$ cat config.mk
export PLATFORM = ihp-sg13g2
export DESIGN_NAME = jtag_tap_responder
export DESIGN_NICKNAME = d
export VERILOG_FILES = /design/src/rtl/jtag_tap_pkg.sv /design/src/rtl/jtag_sync_edge.sv /design/src/rtl/jtag_tap_responder.sv
export SDC_FILE = /design/constraint.sdc
export NUM_CORES = 1
export LEC_CHECK = 0
export BUFFER_PORTS_ARGS = -buffer_cell sg13g2_buf_2
export CORE_ASPECT_RATIO = 0.8
export CORE_MARGIN = 20
export CORE_UTILIZATION = 51
export DETAILED_ROUTE_END_ITERATION = 10
export PLACE_DENSITY = 0.8
export SYNTH_ARGS = -nofsm -noshare
export SYNTH_HDL_FRONTEND = slang
export SYNTH_HIERARCHICAL = 1
export SYNTH_SLANG_ARGS = --single-unit
$ cat constraint.sdc
create_clock -name clock -period 1.3 [get_ports clock]
set_clock_uncertainty 0.1 [all_clocks]
set_input_delay 0.39 -clock clock [delete_from_list [all_inputs] [get_ports clock]]
set_output_delay 0.39 -clock clock [all_outputs]
set_load 0.005 [all_outputs]
$ cat src/rtl/jtag_tap_pkg.sv
// Shared TAP definitions: IEEE 1149.1 state encoding, DR selection and fixed
// IR patterns used by the JTAG TAP responder.
package jtag_tap_pkg;

  localparam int unsigned IDCODE_WIDTH = 32;

  typedef enum logic [3:0] {
    EXIT2_DR         = 4'h0,
    EXIT1_DR         = 4'h1,
    SHIFT_DR         = 4'h2,
    PAUSE_DR         = 4'h3,
    SELECT_IR        = 4'h4,
    UPDATE_DR        = 4'h5,
    CAPTURE_DR       = 4'h6,
    SELECT_DR        = 4'h7,
    EXIT2_IR         = 4'h8,
    EXIT1_IR         = 4'h9,
    SHIFT_IR         = 4'hA,
    PAUSE_IR         = 4'hB,
    RUN_TEST_IDLE    = 4'hC,
    UPDATE_IR        = 4'hD,
    CAPTURE_IR       = 4'hE,
    TEST_LOGIC_RESET = 4'hF
  } tap_state_e;

  typedef enum logic [1:0] {
    SEL_BYPASS = 2'd0,
    SEL_IDCODE = 2'd1,
    SEL_USER   = 2'd2
  } dr_sel_e;

  // All-ones BYPASS code, sliced down to the IR width by the user.
  localparam logic [31:0] BYPASS_ALL_ONES = 32'hFFFF_FFFF;

  // Low bits loaded into the IR shift register at Capture-IR.
  localparam logic [1:0] IR_CAPTURE = 2'b01;

endpackage

$ cat src/rtl/jtag_sync_edge.sv
// Brings the JTAG pins into the system clock domain and derives single-cycle
// TCK rise/fall strobes aligned with the synchronized TMS/TDI/TRSTn.
module jtag_sync_edge (
  input  logic clock,
  input  logic reset,
  input  logic tck_i,
  input  logic tms_i,
  input  logic tdi_i,
  input  logic trstn_i,
  output logic tck_rise_c,
  output logic tck_fall_c,
  output logic tms_o,
  output logic tdi_o,
  output logic trstn_o
);

  logic [2:0] tck_q;
  logic [1:0] tms_q;
  logic [1:0] tdi_q;
  logic [1:0] trstn_q;

  // TRSTn resets low so the TAP stays in reset until the pin is seen high.
  always_ff @(posedge clock or negedge reset) begin
    if (!reset) begin
      tck_q   <= '0;
      tms_q   <= '0;
      tdi_q   <= '0;
      trstn_q <= '0;
    end else begin
      tck_q   <= {tck_q[1:0], tck_i};
      tms_q   <= {tms_q[0], tms_i};
      tdi_q   <= {tdi_q[0], tdi_i};
      trstn_q <= {trstn_q[0], trstn_i};
    end
  end

  assign tck_rise_c = tck_q[1] & ~tck_q[2];
  assign tck_fall_c = ~tck_q[1] & tck_q[2];
  assign tms_o      = tms_q[1];
  assign tdi_o      = tdi_q[1];
  assign trstn_o    = trstn_q[1];

endmodule

$ cat src/rtl/jtag_tap_responder.sv
// Device-side JTAG TAP: oversampled 16-state TAP FSM with IR, IDCODE, BYPASS
// and one user data register exposing capture/update strobes.
module jtag_tap_responder
  import jtag_tap_pkg::*;
#(
  parameter int unsigned          IR_WIDTH     = 5,
  parameter logic [31:0]          IDCODE_VALUE = 32'h1000_0001,
  parameter logic [IR_WIDTH-1:0]  IDCODE_INSTR = IR_WIDTH'(5'h01),
  parameter logic [IR_WIDTH-1:0]  USER_INSTR   = IR_WIDTH'(5'h11),
  parameter int unsigned          DR_WIDTH     = 41
) (
  input  logic                clock,
  input  logic                reset,
  input  logic                jtag_TCK,
  input  logic                jtag_TMS,
  input  logic                jtag_TDI,
  input  logic                jtag_TRSTn,
  output logic                jtag_TDO_data,
  output logic                jtag_TDO_driven,
  input  logic [DR_WIDTH-1:0] dr_capture_data,
  output logic                dr_capture,
  output logic                dr_update_valid,
  output logic [DR_WIDTH-1:0] dr_update_data,
  output logic [3:0]          tap_state
);

  localparam logic [IR_WIDTH-1:0] BYPASS_INSTR = BYPASS_ALL_ONES[IR_WIDTH-1:0];

  logic tck_rise, tck_fall, tms_s, tdi_s, trstn_s;

  jtag_sync_edge u_sync (
    .clock      (clock),
    .reset      (reset),
    .tck_i      (jtag_TCK),
    .tms_i      (jtag_TMS),
    .tdi_i      (jtag_TDI),
    .trstn_i    (jtag_TRSTn),
    .tck_rise_c (tck_rise),
    .tck_fall_c (tck_fall),
    .tms_o      (tms_s),
    .tdi_o      (tdi_s),
    .trstn_o    (trstn_s)
  );

  tap_state_e                state_q, state_d;
  logic [IR_WIDTH-1:0]       ir_q, ir_d;
  logic [IR_WIDTH-1:0]       ir_shift_q, ir_shift_d;
  logic [IDCODE_WIDTH-1:0]   idcode_q, idcode_d;
  logic [DR_WIDTH-1:0]       user_q, user_d;
  logic                      bypass_q, bypass_d;
  logic                      tdo_q, tdo_d;
  logic                      tdo_en_q, tdo_en_d;
  logic                      capture_q, capture_d;
  logic                      update_q, update_d;
  logic [DR_WIDTH-1:0]       upd_data_q, upd_data_d;

  dr_sel_e dr_sel;
  logic    dr_lsb;

  // Data register routing from the current instruction.
  always_comb begin
    dr_sel = SEL_BYPASS;
    if (ir_q == BYPASS_INSTR) begin
      dr_sel = SEL_BYPASS;
    end else if (ir_q == IDCODE_INSTR) begin
      dr_sel = SEL_IDCODE;
    end else if (ir_q == USER_INSTR) begin
      dr_sel = SEL_USER;
    end
    unique case (dr_sel)
      SEL_IDCODE: dr_lsb = idcode_q[0];
      SEL_USER:   dr_lsb = user_q[0];
      default:    dr_lsb = bypass_q;
    endcase
  end

  always_comb begin
    state_d    = state_q;
    ir_d       = ir_q;
    ir_shift_d = ir_shift_q;
    idcode_d   = idcode_q;
    user_d     = user_q;
    bypass_d   = bypass_q;
    tdo_d      = tdo_q;
    tdo_en_d   = tdo_en_q;
    capture_d  = 1'b0;
    update_d   = 1'b0;
    upd_data_d = upd_data_q;

    if (!trstn_s) begin
      state_d  = TEST_LOGIC_RESET;
      ir_d     = IDCODE_INSTR;
      tdo_en_d = 1'b0;
    end else if (tck_rise) begin
      unique case (state_q)
        TEST_LOGIC_RESET: state_d = tms_s ? TEST_LOGIC_RESET : RUN_TEST_IDLE;
        RUN_TEST_IDLE:    state_d = tms_s ? SELECT_DR : RUN_TEST_IDLE;
        SELECT_DR:        state_d = tms_s ? SELECT_IR : CAPTURE_DR;
        CAPTURE_DR:       state_d = tms_s ? EXIT1_DR  : SHIFT_DR;
        SHIFT_DR:         state_d = tms_s ? EXIT1_DR  : SHIFT_DR;
        EXIT1_DR:         state_d = tms_s ? UPDATE_DR : PAUSE_DR;
        PAUSE_DR:         state_d = tms_s ? EXIT2_DR  : PAUSE_DR;
        EXIT2_DR:         state_d = tms_s ? UPDATE_DR : SHIFT_DR;
        UPDATE_DR:        state_d = tms_s ? SELECT_DR : RUN_TEST_IDLE;
        SELECT_IR:        state_d = tms_s ? TEST_LOGIC_RESET : CAPTURE_IR;
        CAPTURE_IR:       state_d = tms_s ? EXIT1_IR  : SHIFT_IR;
        SHIFT_IR:         state_d = tms_s ? EXIT1_IR  : SHIFT_IR;
        EXIT1_IR:         state_d = tms_s ? UPDATE_IR : PAUSE_IR;
        PAUSE_IR:         state_d = tms_s ? EXIT2_IR  : PAUSE_IR;
        EXIT2_IR:         state_d = tms_s ? UPDATE_IR : SHIFT_IR;
        UPDATE_IR:        state_d = tms_s ? SELECT_DR : RUN_TEST_IDLE;
        default:          state_d = TEST_LOGIC_RESET;
      endcase

      // Register actions belong to the state being left on this rise.
      case (state_q)
        CAPTURE_IR: ir_shift_d = IR_WIDTH'(IR_CAPTURE);
        SHIFT_IR:   ir_shift_d = {tdi_s, ir_shift_q[IR_WIDTH-1:1]};
        UPDATE_IR:  ir_d = ir_shift_q;
        CAPTURE_DR: begin
          unique case (dr_sel)
            SEL_IDCODE: idcode_d = IDCODE_VALUE;
            SEL_USER: begin
              user_d    = dr_capture_data;
              capture_d = 1'b1;
            end
            default:    bypass_d = 1'b0;
          endcase
        end
        SHIFT_DR: begin
          unique case (dr_sel)
            SEL_IDCODE: idcode_d = {tdi_s, idcode_q[IDCODE_WIDTH-1:1]};
            SEL_USER:   user_d   = {tdi_s, user_q[DR_WIDTH-1:1]};
            default:    bypass_d = tdi_s;
          endcase
        end
        UPDATE_DR: begin
          if (dr_sel == SEL_USER) begin
            update_d   = 1'b1;
            upd_data_d = user_q;
          end
        end
        default: ;
      endcase

      if (state_d == TEST_LOGIC_RESET) begin
        ir_d = IDCODE_INSTR;
      end
    end else if (tck_fall) begin
      // Launch on the falling edge so TDO is stable at the next TCK rise.
      if (state_q == SHIFT_IR) begin
        tdo_en_d = 1'b1;
        tdo_d    = ir_shift_q[0];
      end else if (state_q == SHIFT_DR) begin
        tdo_en_d = 1'b1;
        tdo_d    = dr_lsb;
      end else begin
        tdo_en_d = 1'b0;
      end
    end
  end

  always_ff @(posedge clock or negedge reset) begin
    if (!reset) begin
      state_q    <= TEST_LOGIC_RESET;
      ir_q       <= IDCODE_INSTR;
      ir_shift_q <= '0;
      idcode_q   <= '0;
      user_q     <= '0;
      bypass_q   <= 1'b0;
      tdo_q      <= 1'b0;
      tdo_en_q   <= 1'b0;
      capture_q  <= 1'b0;
      update_q   <= 1'b0;
      upd_data_q <= '0;
    end else begin
      state_q    <= state_d;
      ir_q       <= ir_d;
      ir_shift_q <= ir_shift_d;
      idcode_q   <= idcode_d;
      user_q     <= user_d;
      bypass_q   <= bypass_d;
      tdo_q      <= tdo_d;
      tdo_en_q   <= tdo_en_d;
      capture_q  <= capture_d;
      update_q   <= update_d;
      upd_data_q <= upd_data_d;
    end
  end

  assign jtag_TDO_data   = tdo_q;
  assign jtag_TDO_driven = tdo_en_q;
  assign dr_capture      = capture_q;
  assign dr_update_valid = update_q;
  assign dr_update_data  = upd_data_q;
  assign tap_state       = state_q;

endmodule

==> impl_metrics.toml, run 1 <==
[sta]
setup_slack_ns = -0.06087
rsz0062_at_grt = "true"
hold_viol = 0
drv_fanout = 1
period_needed_ns = 1.361
slew_headroom_pct = 91.04
period_share_pct = 104.7
setup-violations-final = 59
finalMaxSlewViolations = 0
worst_pin_slew_ns = 0.2246
timing.hold.ws_ns = 0.09095
fmax_mhz = 734.8

[place]
hpwl_um = 15050
port_buffers = 95
placedCellCount = 646
gp_congestion = 0.5523

[synth]
synth_cells = 486
synth_nets = 533
synth_cell_type_count = 27
synth.avg_cell_area_um2 = 24.06
synth.most_common_cell = "dfrbpq_1"
yosys.area_share.simple_pct = 7.371
synth_compound_area_share_pct = 4.003
synth.top_cell.area_share_pct = 59.50
ys_warn_count = 4
synthTopCellsByCount = "142 x dfrbpq_1, 127 x mux2_1, 45 x o21ai_1, 38 x inv_1, 36 x nand3_1"
synth_ff_type = "dfrbpq_1"
ys_top_cells_by_area = "dfrbpq_1 59%, mux2_1 20%, buf_8 3.8%"
synth_xor_area_share_pct = 0
synth_area_um2 = 11690
synth_comb_area_leader = "multiplexers"
synth_top_area_cell = "dfrbpq_1"
ys_seq_area_share_pct = 59.50
muxShareOfSynthArea_pct = 20.22
synth_seq_cells = 142

[setup_path]
endpoint_kind = "output port"
start_kind = "flop"
max_stage_delay_ns = 0.23
arrival_ns = 0.87
crit_required_ns = 0.81
worstPathCellList = "inv_2 -> buf_1 -> buf_2"
crit_slowest_cell = "dfrbpq_1"
crit_fanout = 4
path_class = "reg -> out"

[global_route]
grt_max_degree = 17
grt_pass1_vias = 4733
grt_pass1_wl_um = 32640
gr-usage-all-layers_pct = 7.740
antenna_found_initial = 0
grt_overflow = 0

[worst_hold_path]
min_path_type = "reg -> reg"

[clock_network]
cts.sinks = 142
cts.htree.levels = 5
cts_tree = "built"
cts.path.max_buffers = 3
cts_buffers = 49
path_clk_slew_ns = 0.03
clkLatencyLatePin_ns = 0.37
root_buffer = "buf_8"

[final_layout]
stdcell_count = 733
drive_gt1_share_pct = 31.11
finalNetCount = 768
area_growth_pct = 28.48
num_antenna_cells = 0

[routing]
avgViaCountPerCell = 6.128
firstDrtPassIters = 4
wl_per_cell_um = 29.24
num_vias = 4492
drt-metal2-wl_um = 11700
route.detailed.drc = 0
wl_metal4_um = 530
drt_wl_total_um = 21430
first_iter_violations = 216
ant_nets = 0
wl_metal3_um = 9200

[flow_run]
drv_cap = 0

[floorplan]
dieHeight_um = 175.4
rows = 35
taps = 0
start_util_pct = 52.31
io_pins = 96
dieArea_um2 = 36710
die_w_um = 209.3
core_area_um2 = 22350

[power_and_ir_drop]
ir_drop_mv = 10.13
p_per_area_nw_per_um2 = 767.5
p_leak_nw = 609.5

[outcome]
outcome = "finished with violations"
violations = "fanout limit, setup timing"
==> report_power, final <==
| group | switching, mW | internal, mW |
|---|---|---|
| registers | 0.0208 | 5.95 |
| logic | 0.153 | 0.151 |
| clock network | 1.57 | 3.68 |
==> sequential cells by signal (all words and copies together), names as in the netlist <==
signal	count
jtag_TDO_driven	1
u_sync/tck_q	3
tap_state	4
u_sync/trstn_q	2
user_q	41
idcode_q	32
dr_capture	1
u_sync/tdi_q	2
ir_shift_q	5
u_sync/tms_q	2
jtag_TDO_data	1
dr_update_valid	1
ir_q	5
bypass_q	1
dr_update_data	41
==> cell usage in the layout (no fill, tap or decap) <==
cell type and instances:
dlygate4sd3_1 4, nor2_1 6, o21ai_1 45, nand3_1 36
and4_1 1, a21o_1 1, buf_4 6, nor4_2 4
buf_8 60, nor2b_2 2, nor3_2 1, nand2_2 1
and2_1 4, nand2b_1 3, nand4_1 4, mux2_1 127
inv_2 1, nor3_1 2, dfrbpq_1 137, or4_2 1
buf_2 120, a22oi_1 1, inv_4 2, nor2b_1 10
inv_1 50, nand2_1 14, dfrbpq_2 5, buf_16 22
a21oi_1 4, buf_1 55, nor4_1 1, mux2_2 3
==> timing repair <==
| action | CTS | global route |
|---|---|---|
| pin swaps | 14 | 9 |
| setup endpoints to repair | 89 | 118 |
| resized for setup | 33 | 14 |
| setup buffers | 11 | 9 |
| hold buffers | 4 | 0 |
| hold endpoints to repair | 4 | 0 |
==> layout make-up <==
class,count,area (µm²)
clock inverters,14,76.20
inverters,39,225.0
multi-input cells,271,3701
clock buffers,49,1504
repair buffers,218,2549
fillers,925,7332
flip-flops and latches,142,6965
==> critical path: cells and delay by family (launching register included) <==
| kind | cells | cell delay (ns) |
|---|---|---|
| flip-flops | 1 | 0.23 |
| buffers and inverters | 3 | 0.27 |
==> final timing paths <==
path	startpoint	to	slack, ns	cells after the start
max	tap_state[3]	tap_state[3]	-0.06	3
min	u_sync/tms_q[0]	u_sync/tms_q[1]	0.09	0
max reg2reg	u_sync/tck_q[1]	user_q[32]	-0.05	8
min reg2reg	u_sync/tms_q[0]	u_sync/tms_q[1]	0.09	0
max in group asynchronous	reset	dr_update_data[21]	0.49	3
min in group asynchronous	reset	user_q[29]	0.32	2
==> routing by layer <==
| layer | track usage [%] | share of wire, % | vias to the layer above |
|---|---|---|---|
| Metal1 | - | - | 2290 |
| Metal2 | 19.70 | 55 | 2098 |
| Metal3 | 12.01 | 43 | 104 |
| Metal4 | 0.2077 | 2.5 | 0 |
| Metal5 | 0 | 0 | - |
==> logic make-up (layout without fill, tap and decap cells) <==
family,after synthesis,in the layout
and+or+nand+nor,90,90
DFF,142,142
buffers and inverters,73,320
muxes,130,130
AOI/OAI and AO/OA,51,51
==> stage by stage <==
| step | util [%] | setup WS (ns) | cell area [µm²] | power [mW] | setup TNS [ns] |
|---|---|---|---|---|---|
| detailed placement | 57.60 | -0.08685 | 12880 | 6.287 | -2.308 |
| CTS | 66.58 | -0.07743 | 14880 | 11.55 | -2.363 |
| floorplan | - | 0.05564 | 11690 | 6.121 | 0 |
| global placement | 57.60 | -0.03124 | 12880 | 6.275 | -0.5556 |
| global route | 67.20 | -0.1277 | 15020 | 11.80 | -7.228 |
| finish | 67.20 | -0.06087 | 15020 | 11.53 | -1.226 |
Power figures use the tool's default switching activity.
==> run 2: changes to the inputs <==
--- a/config.mk
+++ b/config.mk
@@ -8,9 +8,9 @@
 export BUFFER_PORTS_ARGS = -buffer_cell sg13g2_buf_2
 export CORE_ASPECT_RATIO = 0.8
 export CORE_MARGIN = 20
-export CORE_UTILIZATION = 51
+export CORE_UTILIZATION = 25
 export DETAILED_ROUTE_END_ITERATION = 10
-export PLACE_DENSITY = 0.8
+export PLACE_DENSITY = 0.46
 export SYNTH_ARGS = -nofsm -noshare
 export SYNTH_HDL_FRONTEND = slang
 export SYNTH_HIERARCHICAL = 1
==> impl_metrics.toml, run 2 (synthesis results as in run 1) <==
[sta]
timing.hold.ws_ns = 0.09231
period_share_pct = 102.9
fmax_mhz = 747.6
setup-violations-final = 10
hold_viol = 0
worst_pin_slew_ns = 0.2602
setup_slack_ns = -0.03768
finalMaxSlewViolations = 0
rsz0062_at_grt = "true"
drv_fanout = 1
slew_headroom_pct = 89.62
period_needed_ns = 1.338

[routing]
num_vias = 4214
route.detailed.drc = 0
drt_wl_total_um = 22350
wl_metal4_um = 78
wl_per_cell_um = 30.28
drt-metal2-wl_um = 11870
firstDrtPassIters = 4
first_iter_violations = 137
ant_nets = 0
wl_metal3_um = 10410
avgViaCountPerCell = 5.710

[outcome]
outcome = "finished with violations"
violations = "fanout limit, setup timing"

[setup_path]
crit_fanout = 8
crit_slowest_cell = "dfrbpq_1"
endpoint_kind = "flop"
r2r_end = "idcode_q[3]"
crit_path_end = "idcode_q[3]"
crit_required_ns = 1.43
cpMostUsedCell = "buf_4"
cp-startpoint = "u_sync/tck_q[1]"
timing.reg2reg.setup_slack_ns = -0.04
path_class = "reg -> reg"
worstPathCellList = "nor2b_2 -> nand4_1 -> buf_4 -> nor4_2 -> buf_4 -> buf_4 -> nand3_1 -> o21ai_1"
rr_worst_depth = 8
arrival_ns = 1.47
start_kind = "flop"
r2r-start = "u_sync/tck_q[1]"
max_stage_delay_ns = 0.18

[floorplan]
rows = 50
dieArea_um2 = 65780
dieHeight_um = 233.4
io_pins = 96
core_area_um2 = 45630
taps = 0
start_util_pct = 25.62
die_w_um = 281.8

[global_route]
antenna_found_initial = 0
use_metal2_pct = 10.64
metal3_usage_pct = 7.851
grt_pass1_vias = 4736
busiest_layer = "Metal2"
gr-usage-all-layers_pct = 4.552
grt_pass1_wl_um = 34290
use_metal4_pct = 0
grt_overflow = 0
grt_max_degree = 17

[power_and_ir_drop]
seq_power_share_pct = 51.6
clock_power_share_pct = 45.5
report.power.total_mw = 11.58
p_switching_mw = 1.770
combPwrFrac_pct = 2.9
p_per_area_nw_per_um2 = 747.8
switching_share_pct = 15.28
ir_drop_mv = 16.47
p_int_mw = 9.810
p_leak_nw = 2019

[final_layout]
finalNetCount = 773
mostFrequentLayoutCells = "136 x dfrbpq_1, 127 x mux2_1, 115 x buf_2, 62 x buf_8, 51 x buf_1"
utilization_pct = 33.94
final_area_um2 = 15490
area_growth_pct = 32.46
num_antenna_cells = 0
drive_gt1_share_pct = 32.38
stdcell_count = 738
mostFrequentLayoutCell = "dfrbpq_1"
fillerInstances = 2870

[clock_network]
cts.htree.levels = 5
path_clk_slew_ns = 0.02
cts_tree = "built"
cts.path.max_buffers = 3
cts_buffers = 49
clkLatencyLatePin_ns = 0.37
cts.sinks = 142
root_buffer = "buf_8"

[place]
port_buffers = 95
gp_congestion = 0.5357
hpwl_um = 16720
dpl_cell_area_um2 = 12960
placedCellCount = 649

[worst_hold_path]
min_path_type = "reg -> reg"

[flow_run]
drv_cap = 0
## run 2: cell count changes in the layout (fill, tap and decap cells not counted), moves of 2 or more
cell	before	now
buf_16	22	32
buf_8	60	62
buf_1	55	51
buf_4	6	8
buf_2	120	115
inv_4	2	4
## run 2: power groups by stage
stage | clock (mW) | combinational, mW | sequential [mW]
3_3_place_gp | 0 | 0.281 | 6.02
5_1_grt | 5.58 | 0.368 | 5.97
2_1_floorplan | 0 | 0.110 | 6.01
6_report | 5.27 | 0.336 | 5.97
4_1_cts | 5.35 | 0.306 | 5.97
3_5_place_dp | 0 | 0.284 | 6.02
## run 2: worst max-delay path: cells and delay by family, from the launching register on
kind	cells	cell delay, ns
buf+inv	3	0.40
simple gates	4	0.46
flops	1	0.18
compound gates	1	0.06
## run 2: stage by stage
step                      setup slack (ns)  setup TNS [ns]
after global routing               -0.1233          -4.239
final                             -0.03768         -0.2010
after CTS                         -0.02083         -0.2022
after detailed placement           -0.1363          -5.088
after floorplan                    0.05564               0
after global placement             -0.1134          -4.328
## run 2: how the worst min path moves through the flow
stage,to,depth (start not counted),from,slack (ns)
4_1_cts,u_sync/tdi_q[1],0,u_sync/tdi_q[0],0.09
5_1_grt,u_sync/tdi_q[1],0,u_sync/tdi_q[0],0.1
3_3_place_gp,u_sync/tdi_q[1],0,u_sync/tdi_q[0],0.08
6_report,u_sync/tdi_q[1],0,u_sync/tdi_q[0],0.09
3_5_place_dp,u_sync/tms_q[1],0,u_sync/tms_q[0],0.09
2_1_floorplan,u_sync/tck_q[1],0,u_sync/tck_q[0],0.08
## run 2: layout make-up
cell class	count	area (µm²)	share of cell area, %
sequential	142	6967	44.99
multi-input combinational	271	3701	23.90
timing repair buffer	223	3005	19.40
clock buffer	49	1504	9.712
inverter	39	234.1	1.511
clock inverter	14	76.20	0.4920
## run 2: repair_timing
| action | in CTS | in global routing |
|---|---|---|
| endpoints found under the setup margin | 115 | 117 |
| hold buffers | 4 | 0 |
| resized for setup | 38 | 36 |
| setup buffers | 8 | 14 |
| pin swaps | 5 | 10 |
| endpoints found under the hold margin | 4 | 0 |
## run 2: routing by layer
metal | vias up | share of wire (%)
Metal5 | - | 0
Metal4 | 0 | 0.35
Metal3 | 18 | 47
Metal2 | 1901 | 53
Metal1 | 2295 | -
==> run 3: changes to the inputs <==
--- a/config.mk
+++ b/config.mk
@@ -11,6 +11,7 @@
 export CORE_UTILIZATION = 25
 export DETAILED_ROUTE_END_ITERATION = 10
 export PLACE_DENSITY = 0.46
+export RECOVER_POWER = 100
 export SYNTH_ARGS = -nofsm -noshare
 export SYNTH_HDL_FRONTEND = slang
 export SYNTH_HIERARCHICAL = 1
==> impl_metrics.toml, run 3 (synthesis results as in run 1) <==
[power_and_ir_drop]
seq_power_share_pct = 51.6
p_per_area_nw_per_um2 = 751.2
ir_drop_mv = 16.53
p_switching_mw = 1.771
clock_power_share_pct = 45.6
report.power.total_mw = 11.57
combPwrFrac_pct = 2.8
switching_share_pct = 15.31
p_int_mw = 9.796
p_leak_nw = 2022

[clock_network]
cts.path.max_buffers = 3
cts_buffers = 49
root_buffer = "buf_8"
cts_tree = "built"
path_clk_slew_ns = 0.03
clkLatencyLatePin_ns = 0.37
cts.sinks = 142
cts.htree.levels = 5

[setup_path]
crit_fanout = 8
cpMostUsedCell = "buf_4"
worstPathCellList = "nor2b_2 -> nand4_1 -> buf_4 -> nor4_2 -> buf_4 -> buf_4 -> nand3_1 -> o21ai_1"
path_class = "reg -> reg"
crit_slowest_cell = "dfrbpq_1"
endpoint_kind = "flop"
crit_required_ns = 1.43
arrival_ns = 1.47
start_kind = "flop"
max_stage_delay_ns = 0.18

[global_route]
antenna_found_initial = 0
use_metal2_pct = 10.64
grt_overflow = 0
busiest_layer = "Metal2"
metal3_usage_pct = 7.851
gr-usage-all-layers_pct = 4.552
grt_pass1_vias = 4736
grt_max_degree = 17
use_metal4_pct = 0
grt_pass1_wl_um = 34290

[sta]
fmax_mhz = 747.5
period_share_pct = 102.9
hold_viol = 0
drv_fanout = 1
finalMaxSlewViolations = 0
timing.hold.ws_ns = 0.09229
setup-violations-final = 10
slew_headroom_pct = 89.62
rsz0062_at_grt = "true"
tns_ns = -0.2022
worst_pin_slew_ns = 0.2602
period_needed_ns = 1.338
setup_slack_ns = -0.03777

[routing]
drt_wl_total_um = 22380
avgViaCountPerCell = 5.728
first_iter_violations = 134
num_vias = 4227
wl_per_cell_um = 30.32
ant_nets = 0
route.detailed.drc = 0
firstDrtPassIters = 4

[floorplan]
start_util_pct = 25.62
core_area_um2 = 45630
io_pins = 96
dieArea_um2 = 65780
dieHeight_um = 233.4
die_w_um = 281.8
rows = 50
taps = 0

[final_layout]
multi_input_area_um2 = 3701
seq_area_um2 = 6967
area_growth_pct = 31.72
mostFrequentLayoutCell = "dfrbpq_1"
utilization_pct = 33.75
fillerInstances = 2877
finalNetCount = 773
num_antenna_cells = 0
drive_gt1_share_pct = 29.95
mostFrequentLayoutCells = "136 x dfrbpq_1, 127 x mux2_1, 102 x buf_2, 69 x buf_1, 59 x buf_8"

[place]
dp_slack_ns = -0.1363
hpwl_um = 16720
gp_congestion = 0.5357
port_buffers = 95

[outcome]
violations = "fanout limit, setup timing"
outcome = "finished with violations"

[worst_hold_path]
min_path_type = "reg -> reg"

[flow_run]
drv_cap = 0
run 3: cell count changes in the layout (fill, tap and decap cells not counted):
cell / previous run / this run
buf_2: 115 / 102
buf_1: 51 / 69
buf_8: 62 / 59
buf_4: 8 / 6
run 3: metrics by stage:
step / instances / cell area (µm²)
floorplan: 486 / 11690
global placement: 649 / 12960
detailed placement: 649 / 12960
CTS: 724 / 14930
global route: 738 / 15400
finish: 738 / 15400
run 3: path summary, 6_finish.rpt:
kind                                 start            endpoint  slack, ns  depth (start not counted)
max                        u_sync/tck_q[1]         idcode_q[3]      -0.04                          8
min                        u_sync/tms_q[0]     u_sync/tms_q[1]       0.09                          0
max reg2reg                u_sync/tck_q[1]         idcode_q[3]      -0.04                          8
min reg2reg                u_sync/tms_q[0]     u_sync/tms_q[1]       0.09                          0
max in group asynchronous            reset  dr_update_data[40]       0.29                          3
min in group asynchronous            reset  dr_update_data[39]       0.39                          2
run 3: area by class of cell:
type,count,area share (%)
Timing Repair Buffer,223,18.94
Clock inverter,14,0.4948
Multi-Input combinational cell,271,24.03
Sequential cell,142,45.24
Clock buffer,49,9.767
Inverter,39,1.520
run 3: critical path, delay by kind of cell (launching register included):
family | cells | cell delay (ns)
compound gates | 1 | 0.06
buf+inv | 3 | 0.40
flops | 1 | 0.18
simple gates | 4 | 0.46
run 3: what timing repair did:
item | 4_1_cts | 5_1_grt
resized for setup | 38 | 36
gates cloned | 0 | 0
hold buffers | 4 | 0
endpoints found under the hold margin | 4 | 0
endpoints found under the setup margin | 115 | 117
setup buffers | 8 | 14
pin swaps | 5 | 10
run 3: power by group through the flow:
| stage | Clock (mW) | Sequential [mW] | Combinational [mW] |
|---|---|---|---|
| after floorplan | 0 | 6.01 | 0.110 |
| after global placement | 0 | 6.02 | 0.281 |
| after detailed placement | 0 | 6.02 | 0.284 |
| after CTS | 5.35 | 5.97 | 0.306 |
| after global routing | 5.58 | 5.97 | 0.353 |
| final | 5.28 | 5.97 | 0.321 |
run 3: layer usage:
layer	share of wire, %	wire length [µm]
Metal5	0	0
Metal2	53	11890
Metal4	0.25	55
Metal3	47	10430
